**src/rtl/wb_apb_bridge_pkg.sv**
```systemverilog
// Shared types and constants for the Wishbone-to-APB bridge.
package wb_apb_bridge_pkg;

  typedef enum logic [1:0] {
    ST_IDLE   = 2'd0,
    ST_SETUP  = 2'd1,
    ST_ACCESS = 2'd2
  } state_e;

  localparam logic [3:0] PSTRB_READ = 4'b0000;

  // A TIMEOUT of 0 still needs a 1-bit counter so the port widths stay legal.
  function automatic int cnt_width(input int timeout);
    return (timeout < 1) ? 1 : $clog2(timeout + 1);
  endfunction

endpackage

```
**src/rtl/apb_timeout_cnt.sv**
```systemverilog
// Bounded-wait counter for the APB ACCESS phase; a zero limit never expires.
module apb_timeout_cnt #(
  parameter int WIDTH = 8
) (
  input  logic             clk_i,
  input  logic             rst_i,
  input  logic             clear_i,
  input  logic             en_i,
  input  logic [WIDTH-1:0] limit_i,
  output logic             expired_o
);

  logic [WIDTH-1:0] cnt_q;
  logic [WIDTH-1:0] cnt_d;
  logic [WIDTH:0]   cnt_inc;

  // One extra bit on the increment so comparing against the limit never wraps.
  assign cnt_inc   = {1'b0, cnt_q} + {{WIDTH{1'b0}}, 1'b1};
  assign expired_o = en_i && (limit_i != {WIDTH{1'b0}}) && (cnt_inc >= {1'b0, limit_i});

  always_comb begin
    cnt_d = cnt_q;
    if (clear_i) begin
      cnt_d = {WIDTH{1'b0}};
    end else if (en_i) begin
      cnt_d = cnt_inc[WIDTH-1:0];
    end else begin
      cnt_d = cnt_q;
    end
  end

  always_ff @(posedge clk_i) begin
    if (rst_i) begin
      cnt_q <= {WIDTH{1'b0}};
    end else begin
      cnt_q <= cnt_d;
    end
  end

endmodule

```
**src/rtl/wb_apb_bridge.sv**
```systemverilog
// Wishbone B4 pipelined slave to APB4 master, one transfer in flight, with an
// ACCESS-phase timeout so an unresponsive slave turns into wb_err_o.
module wb_apb_bridge
  import wb_apb_bridge_pkg::*;
#(
  parameter int ADDR_WIDTH = 3,
  parameter int DATA_WIDTH = 32,
  parameter int TIMEOUT    = 255
) (
  input  logic                  pclk,
  input  logic                  preset,
  input  logic                  wb_cyc_i,
  input  logic                  wb_stb_i,
  input  logic                  wb_we_i,
  input  logic [ADDR_WIDTH-1:0] wb_adr_i,
  input  logic [3:0]            wb_sel_i,
  input  logic [DATA_WIDTH-1:0] wb_dat_i,
  output logic                  wb_ack_o,
  output logic                  wb_err_o,
  output logic                  wb_stall_o,
  output logic [DATA_WIDTH-1:0] wb_dat_o,
  output logic                  psel,
  output logic                  penable,
  output logic                  pwrite,
  output logic [ADDR_WIDTH-1:0] paddr,
  output logic [DATA_WIDTH-1:0] pwdata,
  output logic [3:0]            pstrb,
  input  logic                  pready,
  input  logic [DATA_WIDTH-1:0] prdata,
  input  logic                  pslverr
);

  localparam int               CNT_W    = cnt_width(TIMEOUT);
  localparam logic [CNT_W-1:0] TO_LIMIT = CNT_W'(TIMEOUT);

  state_e                state_q, state_d;
  logic                  psel_q, psel_d;
  logic                  penable_q, penable_d;
  logic                  pwrite_q, pwrite_d;
  logic [ADDR_WIDTH-1:0] paddr_q, paddr_d;
  logic [DATA_WIDTH-1:0] pwdata_q, pwdata_d;
  logic [3:0]            pstrb_q, pstrb_d;
  logic                  ack_q, ack_d;
  logic                  err_q, err_d;
  logic                  stall_q;
  logic [DATA_WIDTH-1:0] dat_q, dat_d;
  logic                  abort_q, abort_d;
  logic                  to_clear_s;
  logic                  to_en_s;
  logic                  to_expired_s;

  apb_timeout_cnt #(.WIDTH(CNT_W)) u_timeout (
    .clk_i     (pclk),
    .rst_i     (preset),
    .clear_i   (to_clear_s),
    .en_i      (to_en_s),
    .limit_i   (TO_LIMIT),
    .expired_o (to_expired_s)
  );

  // FSM next state plus next values of every registered output.
  always_comb begin
    state_d    = state_q;
    psel_d     = psel_q;
    penable_d  = penable_q;
    pwrite_d   = pwrite_q;
    paddr_d    = paddr_q;
    pwdata_d   = pwdata_q;
    pstrb_d    = pstrb_q;
    ack_d      = 1'b0;
    err_d      = 1'b0;
    dat_d      = dat_q;
    abort_d    = abort_q;
    to_clear_s = 1'b0;
    to_en_s    = 1'b0;
    case (state_q)
      ST_IDLE: begin
        if (wb_cyc_i && wb_stb_i) begin
          state_d   = ST_SETUP;
          psel_d    = 1'b1;
          penable_d = 1'b0;
          pwrite_d  = wb_we_i;
          paddr_d   = wb_adr_i;
          pwdata_d  = wb_dat_i;
          pstrb_d   = wb_we_i ? wb_sel_i : PSTRB_READ;
          abort_d   = 1'b0;
        end else begin
          psel_d    = 1'b0;
          penable_d = 1'b0;
        end
      end
      ST_SETUP: begin
        state_d    = ST_ACCESS;
        penable_d  = 1'b1;
        to_clear_s = 1'b1;
        abort_d    = abort_q | ~wb_cyc_i;
      end
      ST_ACCESS: begin
        // Once the master drops cyc the APB side still finishes, but silently.
        abort_d = abort_q | ~wb_cyc_i;
        to_en_s = ~pready;
        if (pready) begin
          state_d   = ST_IDLE;
          psel_d    = 1'b0;
          penable_d = 1'b0;
          ack_d     = ~pslverr & ~abort_d;
          err_d     = pslverr & ~abort_d;
          if (!pwrite_q && !pslverr) begin
            dat_d = prdata;
          end else begin
            dat_d = dat_q;
          end
        end else if (to_expired_s) begin
          state_d   = ST_IDLE;
          psel_d    = 1'b0;
          penable_d = 1'b0;
          err_d     = ~abort_d;
        end else begin
          state_d = ST_ACCESS;
        end
      end
      default: begin
        state_d   = ST_IDLE;
        psel_d    = 1'b0;
        penable_d = 1'b0;
      end
    endcase
  end

  // State and output registers.
  always_ff @(posedge pclk) begin
    if (preset) begin
      state_q   <= ST_IDLE;
      psel_q    <= 1'b0;
      penable_q <= 1'b0;
      pwrite_q  <= 1'b0;
      paddr_q   <= {ADDR_WIDTH{1'b0}};
      pwdata_q  <= {DATA_WIDTH{1'b0}};
      pstrb_q   <= 4'b0000;
      ack_q     <= 1'b0;
      err_q     <= 1'b0;
      stall_q   <= 1'b0;
      dat_q     <= {DATA_WIDTH{1'b0}};
      abort_q   <= 1'b0;
    end else begin
      state_q   <= state_d;
      psel_q    <= psel_d;
      penable_q <= penable_d;
      pwrite_q  <= pwrite_d;
      paddr_q   <= paddr_d;
      pwdata_q  <= pwdata_d;
      pstrb_q   <= pstrb_d;
      ack_q     <= ack_d;
      err_q     <= err_d;
      stall_q   <= (state_d != ST_IDLE);
      dat_q     <= dat_d;
      abort_q   <= abort_d;
    end
  end

  assign wb_ack_o   = ack_q;
  assign wb_err_o   = err_q;
  assign wb_stall_o = stall_q;
  assign wb_dat_o   = dat_q;
  assign psel       = psel_q;
  assign penable    = penable_q;
  assign pwrite     = pwrite_q;
  assign paddr      = paddr_q;
  assign pwdata     = pwdata_q;
  assign pstrb      = pstrb_q;

endmodule

```
**config.mk**
```make
export PLATFORM = asap7
export DESIGN_NAME = wb_apb_bridge
export DESIGN_NICKNAME = d
export VERILOG_FILES = /design/src/rtl/wb_apb_bridge_pkg.sv /design/src/rtl/apb_timeout_cnt.sv /design/src/rtl/wb_apb_bridge.sv
export SDC_FILE = /design/constraint.sdc
export NUM_CORES = 1
export LEC_CHECK = 0
export ABC_AREA = 1
export ABC_CLOCK_PERIOD_IN_PS = 304
export BUFFER_PORTS_ARGS = -buffer_cell BUFx2_ASAP7_75t_R
export CELL_PAD_IN_SITES_DETAIL_PLACEMENT = 1
export CELL_PAD_IN_SITES_GLOBAL_PLACEMENT = 2
export CORE_ASPECT_RATIO = 0.5
export CORE_MARGIN = 0.75
export CORE_UTILIZATION = 33
export CORNER = BC
export DETAILED_ROUTE_END_ITERATION = 10
export PLACE_DENSITY_LB_ADDON = 0.08
export SETUP_SLACK_MARGIN = 15.0
export SKIP_LAST_GASP = 1
export SLEW_MARGIN = 10
export SYNTH_ARGS = -nofsm -noshare
export SYNTH_HDL_FRONTEND = slang
export SYNTH_SLANG_ARGS = --single-unit
```
**constraint.sdc**
```tcl
# times in ps, capacitances in fF
create_clock -name pclk -period 304 [get_ports pclk]
set_input_delay 30.4 -clock pclk [delete_from_list [all_inputs] [get_ports pclk]]
set_output_delay 30.4 -clock pclk [all_outputs]
set_load 2 [all_outputs]
```
**Word level (Yosys, flattened, before mapping)**

Cells that the tools add are included.

- Reduce and logical (&&, ||, !) cells: 16
- Mux-type cells: 16
- Bitwise operators: 9
- Add/subtract/negate cells: 1
- Eq/ne operators: 4
- Order comparisons: 1

Operators with widths:

| operator | number |
|---|---|
| adder 8 x 1 -> 9 bit (second input constant) | 1 |
| greater-or-equal comparator 9 x 8 -> 1 bit (second input constant) | 1 |
| 2-to-1 mux 1 bit | 8 |
| 2-to-1 mux 2 bit | 3 |
| inverter 1 bit | 6 |
| case mux 2 bit (3 select lines) | 1 |
| AND reduction 2 bit | 3 |
| OR reduction 2 bit | 3 |
| 2-to-1 mux 4 bit | 1 |
| case mux 1 bit (2 select lines) | 2 |
| nonzero test 2 bit | 2 |
| logical AND 1 bit | 3 |
| inequality test 3 bit (second input constant) | 1 |
| case mux 1 bit (3 select lines) | 1 |
| AND reduction 3 bit | 1 |
| OR reduction 3 bit | 1 |
| bitwise AND 1 bit | 2 |
| == test 2 x 1 -> 1 bit (second input constant) | 1 |
| == test 2 bit (second input constant) | 1 |
| logical NOT 1 bit | 2 |
| logical NOT 2 bit | 1 |
| inequality test 2 bit (second input constant) | 1 |
| OR 1 bit | 1 |

- Output and inout port bits: 77
- Input port bits: 78
- Register bits: 88

**Depth between registers and ports, before layout**

Gate-level depths: netlist (run 1).

- Depth in word-level cells: 7
- Mapped depth: 9
- Depth with buffers taken out: 8

**By module**

Synthesis (run 1) repeated with hierarchy kept, for this count alone.

- Cells, all modules: 535
- Area total of the unflattened synthesis: 65.697 um^2

By module, submodules not included:

| module | times used | sequential area each (um^2) | area each (um^2) | cells an instance |
|---|---|---|---|---|
| wb_apb_bridge | 1 | 23.328 | 54.194 | 434 |
| apb_timeout_cnt | 1 | 2.333 | 11.504 | 101 |

**Least setup slack after synthesis (run 1)**

OpenSTA, ideal clock, no wires.

- Path type: register to register
- Start: reg state_q[0]
- End: reg dat_q[10], in the netlist wb_dat_o[10]
- Arrival time: 161.8 ps
- Buffers on the path: 2
- Slack: 127.0 ps
- Required time: 288.8 ps
- Period minus slack after synthesis: 177.0 ps
- Cell stages (with the launch flop): 9
- Cells stage by stage: DFFHQNx1 -> INVx3 -> NOR2x2 -> INVx3 -> OR4x1 -> BUFx6f -> BUFx6f -> NAND2x1 -> OA211x2

- Word-level cells in the longest chain between the ends: 2

Ends and longest elaborated chain:

| what | RTL line | source |
|---|---|---|
| start, declared | wb_apb_bridge.sv:36 | `state_e state_q, state_d;` |
| start signal, assigned | wb_apb_bridge.sv:146 | `state_q <= state_d;` |
| == test 2 bit | wb_apb_bridge.sv:76 | `case (state_q)` |
| AND reduction 3 bit (no line) | -- |  |
| end signal, assigned | wb_apb_bridge.sv:143 | `dat_q <= {DATA_WIDTH{1'b0}};` |
| end signal, assigned | wb_apb_bridge.sv:156 | `dat_q <= dat_d;` |
| end, declared | wb_apb_bridge.sv:46 | `logic [DATA_WIDTH-1:0] dat_q, dat_d;` |

No other way between the ends.
A chain may end at the register's enable or synchronous reset.

**Worst setup path in the final report (run 1)**

- Start: reg state_q[0]
- End: reg dat_q[27], in the netlist wb_dat_o[27]

Same word-level chain as after synthesis.

==> impl_metrics.tcl, run 1 <==
set metrics [dict create \
    drc 0 \
    yosysWarnings 1 \
    ys_ff_latch 88 \
    drive_gt1_share_pct 57.12 \
    die_w_um 19.52 \
    postLayoutCoreUtil_pct 44.97 \
    wl_um 1218 \
    layout_common_cells "225 x BUFx2, 95 x INVx1, 88 x DFFHQNx1" \
    cellPowerDensity_nw_per_um2 13120 \
    setup_violations 0 \
    ys_seq_area_share_pct 47.88 \
    avgRoutedWirePerCell_um 1.728 \
    ir_drop_v 0.003108 \
    ctsResizeCount 0 \
    timing.rr.end "wb_dat_o[27]" \
    final.period_utilization_pct 73.45 \
    clk_path_buf_depth 2 \
    row_count 33 \
    drtAntennaViolNets 0 \
    final_common_cell "BUFx2" \
    slew_headroom_pct 75.47 \
    cts_root_buf "BUFx4" \
    grt_max_degree 71 \
    core_um2 160.2 \
    drt-initial-drc-count 61 \
    port-buffer-count 154 \
    grt_overflow_total 0 \
    finalMaxSlewViolations 0 \
    reg2regPathDepth 7 \
    synth_area_um2 53.60 \
    crit_top_cell "INVx3" \
    drt_first_pass_iters 2 \
    hpwl_um 837 \
    worstPathCellList "INVx3, NOR2x2, INVx3, OR4x2, BUFx6f, NAND2x1, OA211x2" \
    crit_path_end_kind "register" \
    rrSetupSlack_ps 81 \
    hold_depth 3 \
    synth_cell_type_count 21 \
    critPathLaunchType "register" \
    fmax_mhz 4479 \
    grt_pass1_vias 4275 \
    slowest_stage "DFFHQNx1" \
    clkTransAtPathRegs_ps 21 \
    min_from "pready" \
    p_leak_nw 44.92 \
    syn_nets 500 \
    crit_buf_inv 3 \
    setup-tns-final_ps 0 \
    required_ps 344 \
    crit_fanout 52 \
    finalWeightedCongestion 0.5499 \
    finalHoldViolCount 0 \
    syn_inst 422 \
    die-area_um2 205.2 \
    placedCellCount 620 \
    die_h_um 10.51 \
    cp.arrival_ps 263 \
    worstSkewPairLatency_ps 49 \
    area.growth.synth_to_final_pct 34.44 \
    grt_pass1_wl_um 1997 \
    viasPerCell 5.915 \
    cap_violations 0 \
    tightestPinTransition_ps 78.49 \
    stdcell_count 705 \
    htreeDepth 3 \
    fin_nets 712 \
    cts_buffers 9 \
    grt_setup_unrepaired "false" \
    crit_type "reg2reg" \
    vias 4170 \
    cts_tree "done" \
    holdPathEnd "wb_err_o" \
    fill_cells 1112 \
    grt_use_total_pct 7.417 \
    antenna_cells 0 \
    status "finished clean" \
    initial_core_util_pct 33.45 \
    fin_ws_ps 80.72 \
    dp_slack_ps 87.17 \
    period_needed_ps 223.3 \
    hold_path_class "in2reg" \
    critPathMaxStageDelay_ps 51 \
    post-cts-setup-buffers 0 \
    ioPinCount 155 \
    synth_area_per_cell_um2 0.1270 \
    worstReg2RegStart "state_q[0]" \
    holdWs_ps 1.205 \
    critical-path-top-delay-family "simple AND/OR/NAND/NOR gates" \
    fin_skew_ps 3.293 \
    clock_sink_count 88 \
]
-- power by group --
group | switching, mW | internal [mW] | total, mW
Combinational | 0.0622 | 0.0810 | 0.143
Sequential | 0.00689 | 0.457 | 0.464
Clock | 0.160 | 0.179 | 0.339
-- worst max path at each step --
| stage | startpoint | to | slack, ps | depth (start not counted) |
|---|---|---|---|---|
| final | state_q[0] | wb_dat_o[27] | 81 | 7 |
| after global placement | state_q[0] | wb_dat_o[6] | 89 | 7 |
| after global routing | state_q[0] | wb_dat_o[9] | 80 | 7 |
| after detailed placement | state_q[0] | wb_dat_o[18] | 87 | 7 |
| after floorplan | state_q[0] | wb_dat_o[10] | 127 | 8 |
| after CTS | state_q[0] | wb_dat_o[3] | 90 | 7 |
-- logic make-up (layout without fill, tap and decap cells) --
group	after synthesis	after routing	synth area share, %
buf+inv	124	341	12.70
simple gates	89	89	15.02
flops	88	88	47.88
compound gates	121	121	24.40
-- synth_stat cells --
library cell	instances	area (um2)
INVx1	95	4.155
DFFHQNx1	88	25.66
OA21x2	73	7.450
NAND2x1	50	4.374
OA211x2	34	3.966
BUFx2	17	1.239
NOR2x1	16	1.400
AND2x2	9	0.7873
AND3x1	6	0.5249
OAI21x1	5	0.5832
AO22x1	4	0.5249
AOI21x1	4	0.4666
BUFx3	4	0.3499
BUFx6f	4	0.5832
OR4x1	4	0.4082
INVx3	3	0.2187
NOR2x2	2	0.2916
AND4x1	1	0.1021
AO21x1	1	0.08748
BUFx12f	1	0.2624
NOR3x1	1	0.1604
-- metrics by stage --
| stage | area, um2 | total power [mW] |
|---|---|---|
| 6_report | 72.05 | 0.9457 |
| 3_3_place_gp | 64.79 | 0.6056 |
| 5_1_grt | 72.05 | 0.9716 |
| 2_1_floorplan | 53.60 | 0.5598 |
| 4_1_cts | 72.05 | 0.9541 |
| 3_5_place_dp | 64.79 | 0.6055 |
-- final cells by class --
| type | count | area, um2 | area share [%] |
|---|---|---|---|
| Clock inverter | 2 | 0.1750 | 0.2428 |
| Inverter | 98 | 4.374 | 6.070 |
| Clock buffer | 14 | 2.056 | 2.853 |
| Timing Repair Buffer | 227 | 16.72 | 23.21 |
| Multi-Input combinational cell | 210 | 21.14 | 29.34 |
| Tap cell | 66 | 1.925 | 2.671 |
| Sequential cell | 88 | 25.66 | 35.61 |
-- sequential cells by signal (all words and copies together) (netlist names), 2 cells and up --
name             cells
paddr                3
pwdata              32
state_q              2
u_timeout.cnt_q      8
pstrb                4
wb_dat_o            32
-- worst register-to-register path, stage by stage, from the launching register on --
cell      delay [ps]
DFFHQNx1          51
INVx3              9
NOR2x2            14
INVx3              7
OR4x2             46
BUFx6f            35
NAND2x1           33
OA211x2           21
-- routing by layer --
metal / up-vias / part of all wire (%) / wire [um] / GRT usage, %
M4: 75 / 11 / 130 / 4.092
M3: 227 / 42 / 516 / 13.71
M6: 0 / 0 / 0 / 0
M5: 0 / 4.1 / 50 / 2.241
M7: - / 0 / 0 / 0
M1: 1745 / - / - / -
M2: 2123 / 43 / 521 / 16.31
-- repair_timing --
action / CTS / global route
hold buffers: 69 / 0
hold endpoints to repair: 69 / 0
setup endpoints to repair: 0 / 0
(Power assumes the default switching activity.)
==> run 2, diff against run 1 <==
Settings changed: ABC_AREA 1 to 0, ABC_CLOCK_PERIOD_IN_PS 304 to 230, CORE_UTILIZATION 33 to 31.
Clock period 304 ps to 230 ps, I/O delays scaled along.
==> impl_metrics.tcl, run 2 <==
set metrics [dict create \
    drt_first_pass_iters 3 \
    synth-adder-area-share_pct 0 \
    final_common_cell "BUFx2" \
    holdWs_ps 2.925 \
    grt_overflow_total 0 \
    final.period_utilization_pct 81.59 \
    finalHoldViolCount 0 \
    setup_violations 0 \
    syn_inst 401 \
    fin_nets 669 \
    finalMaxSlewViolations 0 \
    die-area_um2 213.9 \
    seqPwrFrac_pct 51.2 \
    grt_pass1_wl_um 1907 \
    wl_m3_um 486 \
    grt_pass1_vias 4080 \
    p_int_mw 0.9079 \
    grt_use_total_pct 7.164 \
    yosysWarnings 1 \
    m2Wirelength_um 527 \
    ctsResizeCount 0 \
    synth_xor_xnor_area_share_pct 0.6082 \
    worstReg2RegStart "state_q[1]" \
    synth_flop_cell "DFFHQNx1" \
    combPwrFrac_pct 14.3 \
    crit_type "reg2reg" \
    layout_common_cells "197 x BUFx2, 88 x DFFHQNx1, 82 x INVx1" \
    syn_nets 479 \
    cap_violations 0 \
    drtAntennaViolNets 0 \
    ys_ff_latch 88 \
    tightestPinTransition_ps 86.10 \
    grt_max_degree 49 \
    crit_buf_inv 1 \
    placedCellCount 603 \
    yosysTopAreaCell "DFFHQNx1" \
    ir_drop_v 0.004223 \
    wl_um 1227 \
    port-buffer-count 154 \
    placed_area_um2 64.09 \
    critPathLaunch "state_q[1]" \
    drt-initial-drc-count 63 \
    clk_path_buf_depth 2 \
    clkTransAtPathRegs_ps 20 \
    yosys.area.top_type_share_pct 48.66 \
    synth_common_cells "88 x DFFHQNx1, 82 x INVx1, 72 x OA211x2, 39 x OR2x2, 34 x NAND2x1" \
    timing.rr.end "wb_dat_o[19]" \
    cts_tree "done" \
    endpoint "wb_dat_o[19]" \
    worstSkewPairLatency_ps 49 \
    hpwl_um 850 \
    initial_core_util_pct 32.14 \
    critical-path-top-delay-family "simple AND/OR/NAND/NOR gates" \
    cts_buffers 9 \
    status "finished clean" \
    cellPowerDensity_nw_per_um2 17280 \
    avgRoutedWirePerCell_um 1.853 \
    crit_path_end_kind "register" \
    fmax_mhz 5329 \
    p_sw_share_pct 24.17 \
    synth_comb_area_leader "compound AO/OA/AOI/OAI gates" \
    post-cts-setup-buffers 0 \
    row_count 33 \
    finalInstanceArea_um2 69.27 \
    period_needed_ps 187.7 \
    route.m4.wl_um 160 \
    p_leak_nw 44.84 \
    area.growth.synth_to_final_pct 31.35 \
    synth_area_um2 52.74 \
    viasPerCell 6.014 \
    rrSetupSlack_ps 42 \
    yosys.area_share.simple_pct 19.24 \
    critPathMaxStageDelay_ps 61 \
    reg2regPathDepth 4 \
    antenna_cells 0 \
    slew_headroom_pct 73.09 \
    synth_area_per_cell_um2 0.1315 \
    worstPathCellList "OR5x2, BUFx6f, NAND2x1, OA211x2" \
    ioPinCount 155 \
    synth_compound_area_share_pct 19.44 \
    synth_most_common_cell "DFFHQNx1" \
    hold_path_class "in2reg" \
    drc 0 \
    required_ps 271 \
    vias 3981 \
    hold_buffers 43 \
    die_w_um 19.95 \
    cp_num_cells 4 \
    power_switching_mw 0.2893 \
    drive_gt1_share_pct 59.06 \
    synth_cell_type_count 28 \
    crit_fanout 40 \
    async_reset_ff_share_pct 0 \
    grt_setup_unrepaired "false" \
    htreeDepth 3 \
    postLayoutCoreUtil_pct 42.22 \
    ys_seq_area_share_pct 48.66 \
    setup-tns-final_ps 0 \
    stdcell_count 662 \
    critPathLaunchType "register" \
    cp.arrival_ps 229 \
    die_h_um 10.72 \
    clock_sink_count 88 \
    cts_root_buf "BUFx4" \
    core_um2 164.1 \
    slowest_stage "DFFHQNx1" \
    clkPwrFrac_pct 34.5 \
    fin_skew_ps 3.261 \
    ys_top_cells_by_area "DFFHQNx1 49%, OA211x2 16%, INVx1 6.8%, OR2x2 6.5%, NAND2x1 5.6%" \
    finalWeightedCongestion 0.5342 \
]
-- run 2: worst min-delay path by stage --
stage / slack, ps / endpoint / startpoint / cells after the start
CTS: 1 / pstrb[3] / wb_we_i / 3
floorplan: 18 / penable / preset / 1
finish: 3 / pstrb[3] / wb_we_i / 3
detailed placement: 38 / penable / preset / 2
global route: 0.2 / pstrb[3] / wb_we_i / 3
global placement: 38 / penable / preset / 2
-- run 2: logic make-up (layout without fill, tap and decap cells) --
logic type	Yosys count	count (layout)
AO/OA/AOI/OAI	89	89
XOR/XNOR	2	2
buffers and inverters	109	304
flip-flops	88	88
AND/OR/NAND/NOR	113	113
-- run 2: stage by stage --
stage | power, mW | setup slack (ps)
after detailed placement | 0.7924 | 43.03
after floorplan | 0.7304 | 63.58
after CTS | 1.211 | 45.00
after global routing | 1.234 | 37.63
final | 1.197 | 42.33
after global placement | 0.7923 | 44.87
-- run 2: final cells by class --
class / count / area (um2)
fill: 1091 / 94.80
sequential: 88 / 25.66
multi-input combinational: 204 / 20.73
timing repair buffer: 204 / 15.15
inverter: 84 / 3.762
tap: 66 / 1.925
clock buffer: 13 / 1.823
clock inverter: 3 / 0.2187
-- run 2: layer usage --
layer	vias to the layer above	GRT usage [%]	share of wire, %
M1	1679	-	-
M2	2000	15.77	43
M3	222	12.49	40
M4	80	5.076	13
M5	0	2.067	4.3
M6	0	0	0
M7	-	0	0
-- run 2: power by group through the flow --
stage | registers, mW | clock network, mW | logic [mW]
floorplan | 0.634 | 0 | 0.0965
global placement | 0.636 | 0 | 0.157
detailed placement | 0.636 | 0 | 0.157
CTS | 0.613 | 0.424 | 0.173
global route | 0.613 | 0.439 | 0.181
finish | 0.613 | 0.413 | 0.172
-- run 2: worst min-delay path: stages --
cell	delay [ps]
BUFx2	14
AND3x1	12
OA21x2	15
==> run 3, diff against run 2 <==
Settings changed: ABC_CLOCK_PERIOD_IN_PS 230 to 170, CORE_UTILIZATION 31 to 28.
Clock period 230 ps to 170 ps, I/O delays scaled along.
==> impl_metrics.tcl, run 3 (synthesis gave the netlist of run 2 again) <==
set metrics [dict create \
    combPwrFrac_pct 16.8 \
    crit_fanout 4 \
    cts_tree "done" \
    placed_area_um2 66.08 \
    die_w_um 20.91 \
    power_switching_mw 0.3878 \
    critPathLaunch "state_q[0]" \
    cap_violations 0 \
    cts_buffers 9 \
    port-buffer-count 154 \
    finalMaxSlewViolations 0 \
    clkPwrFrac_pct 31.9 \
    wl_m3_um 522 \
    crit_path_end_kind "register" \
    clkTransAtPathRegs_ps 20 \
    cp.arrival_ps 208 \
    grt_use_total_pct 6.823 \
    antenna_cells 0 \
    rrSetupSlack_ps 3 \
    route.m4.wl_um 133 \
    seqPwrFrac_pct 51.3 \
    avgRoutedWirePerCell_um 1.759 \
    grt_pass1_vias 4337 \
    row_count 35 \
    vias 4319 \
    drive_gt1_share_pct 63.54 \
    grt_setup_unrepaired "true" \
    core_um2 183.2 \
    period_needed_ps 167.0 \
    drt-initial-drc-count 87 \
    worstSkewPairLatency_ps 49 \
    worstReg2RegStart "state_q[0]" \
    setup_violations 0 \
    drt_first_pass_iters 3 \
    p_sw_share_pct 24.01 \
    htreeDepth 3 \
    ir_drop_v 0.006843 \
    slew_headroom_pct 84.95 \
    finalHoldViolCount 0 \
    fin_skew_ps 3.219 \
    final.period_utilization_pct 98.25 \
    setup-tns-final_ps 0 \
    ioPinCount 155 \
    m2Wirelength_um 568 \
    grt_pass1_wl_um 2018 \
    finalInstanceArea_um2 75.04 \
    final_common_cell "BUFx2" \
    critPathLaunchType "register" \
    viasPerCell 5.908 \
    drtAntennaViolNets 0 \
    layout_common_cells "240 x BUFx2, 87 x DFFHQNx1, 81 x INVx1" \
    drc 0 \
    endpoint "u_timeout.cnt_q[3]" \
    fill_cells 1221 \
    grt_overflow_total 0 \
    fmax_mhz 5987 \
    fin_ws_ps 2.976 \
    hold_depth 4 \
    tightestPinTransition_ps 48.15 \
    crit_type "reg2reg" \
    p_int_mw 1.227 \
    cellPowerDensity_nw_per_um2 21520 \
    fin_nets 735 \
    clk_path_buf_depth 2 \
    timing.rr.end "u_timeout.cnt_q[3]" \
    finalWeightedCongestion 0.5280 \
    hpwl_um 915.2 \
    hold_path_class "in2reg" \
    wl_um 1286 \
    p_leak_nw 50.28 \
    die_h_um 11.20 \
    grt_max_degree 49 \
    reg2regPathDepth 6 \
    cts_root_buf "BUFx4" \
    status "finished clean" \
    clock_sink_count 88 \
    required_ps 211 \
    dp_slack_ps 1.725 \
    initial_core_util_pct 28.79 \
    area.growth.synth_to_final_pct 42.30 \
    die-area_um2 234.3 \
]
-- run 3: worst min path at each step --
stage | start | end
2_1_floorplan | preset | penable
3_3_place_gp | preset | penable
6_report | preset | penable
3_5_place_dp | preset | penable
5_1_grt | wb_dat_i[19] | pwdata[19]
4_1_cts | wb_dat_i[24] | pwdata[24]
-- run 3: worst max-delay path: stages (launching register included) --
cell      delay, ps
DFFHQNx2         51
INVx6             7
BUFx3            13
BUFx6f           12
OR5x1            33
XOR2x2           28
AND2x2           14
-- run 3: power by group through the flow --
stage	Combinational (mW)	Clock (mW)	Sequential [mW]
after CTS	0.267	0.531	0.829
final	0.271	0.515	0.829
after floorplan	0.131	0	0.858
after global routing	0.286	0.553	0.829
after global placement	0.225	0	0.859
after detailed placement	0.224	0	0.859
-- run 3: timing repair --
action / CTS / global route
setup buffers: 1 / 3
gates resized for setup: 7 / 4
hold endpoints to repair: 41 / 10
endpoints found under the setup margin: 76 / 79
gates cloned: 1 / 0
hold buffers: 76 / 10
pin swaps: 0 / 1
-- run 3: area by class of cell --
class	count	area (um2)	share of cell area, %
well taps	70	2.041	2.720
repair buffers	270	20.88	27.82
inverters	84	3.776	5.032
flip-flops and latches	88	25.68	34.21
multi-input cells	204	20.86	27.80
clock inverters	1	0.07290	0.09714
clock buffers	14	1.735	2.312
-- run 3: layer usage --
| layer | vias to the layer above | global-route usage, % | part of all wire (%) |
|---|---|---|---|
| M3 | 224 | 11.98 | 41 |
| M6 | 0 | 0 | 0 |
| M1 | 1809 | - | - |
| M7 | - | 0 | 0 |
| M2 | 2199 | 15.31 | 44 |
| M5 | 0 | 2.164 | 4.7 |
| M4 | 87 | 4.149 | 10 |
-- run 3: metrics by stage --
stage | total power, mW | util [%] | cells | hold slack (ps)
finish | 1.615 | 40.96 | 731 | 2.904
global route | 1.668 | 40.96 | 731 | 0.1221
CTS | 1.627 | 40.35 | 718 | 1.107
detailed placement | 1.083 | 36.07 | 625 | 32.84
global placement | 1.084 | 36.07 | 625 | 32.46
floorplan | 0.9881 | - | 401 | 11.73
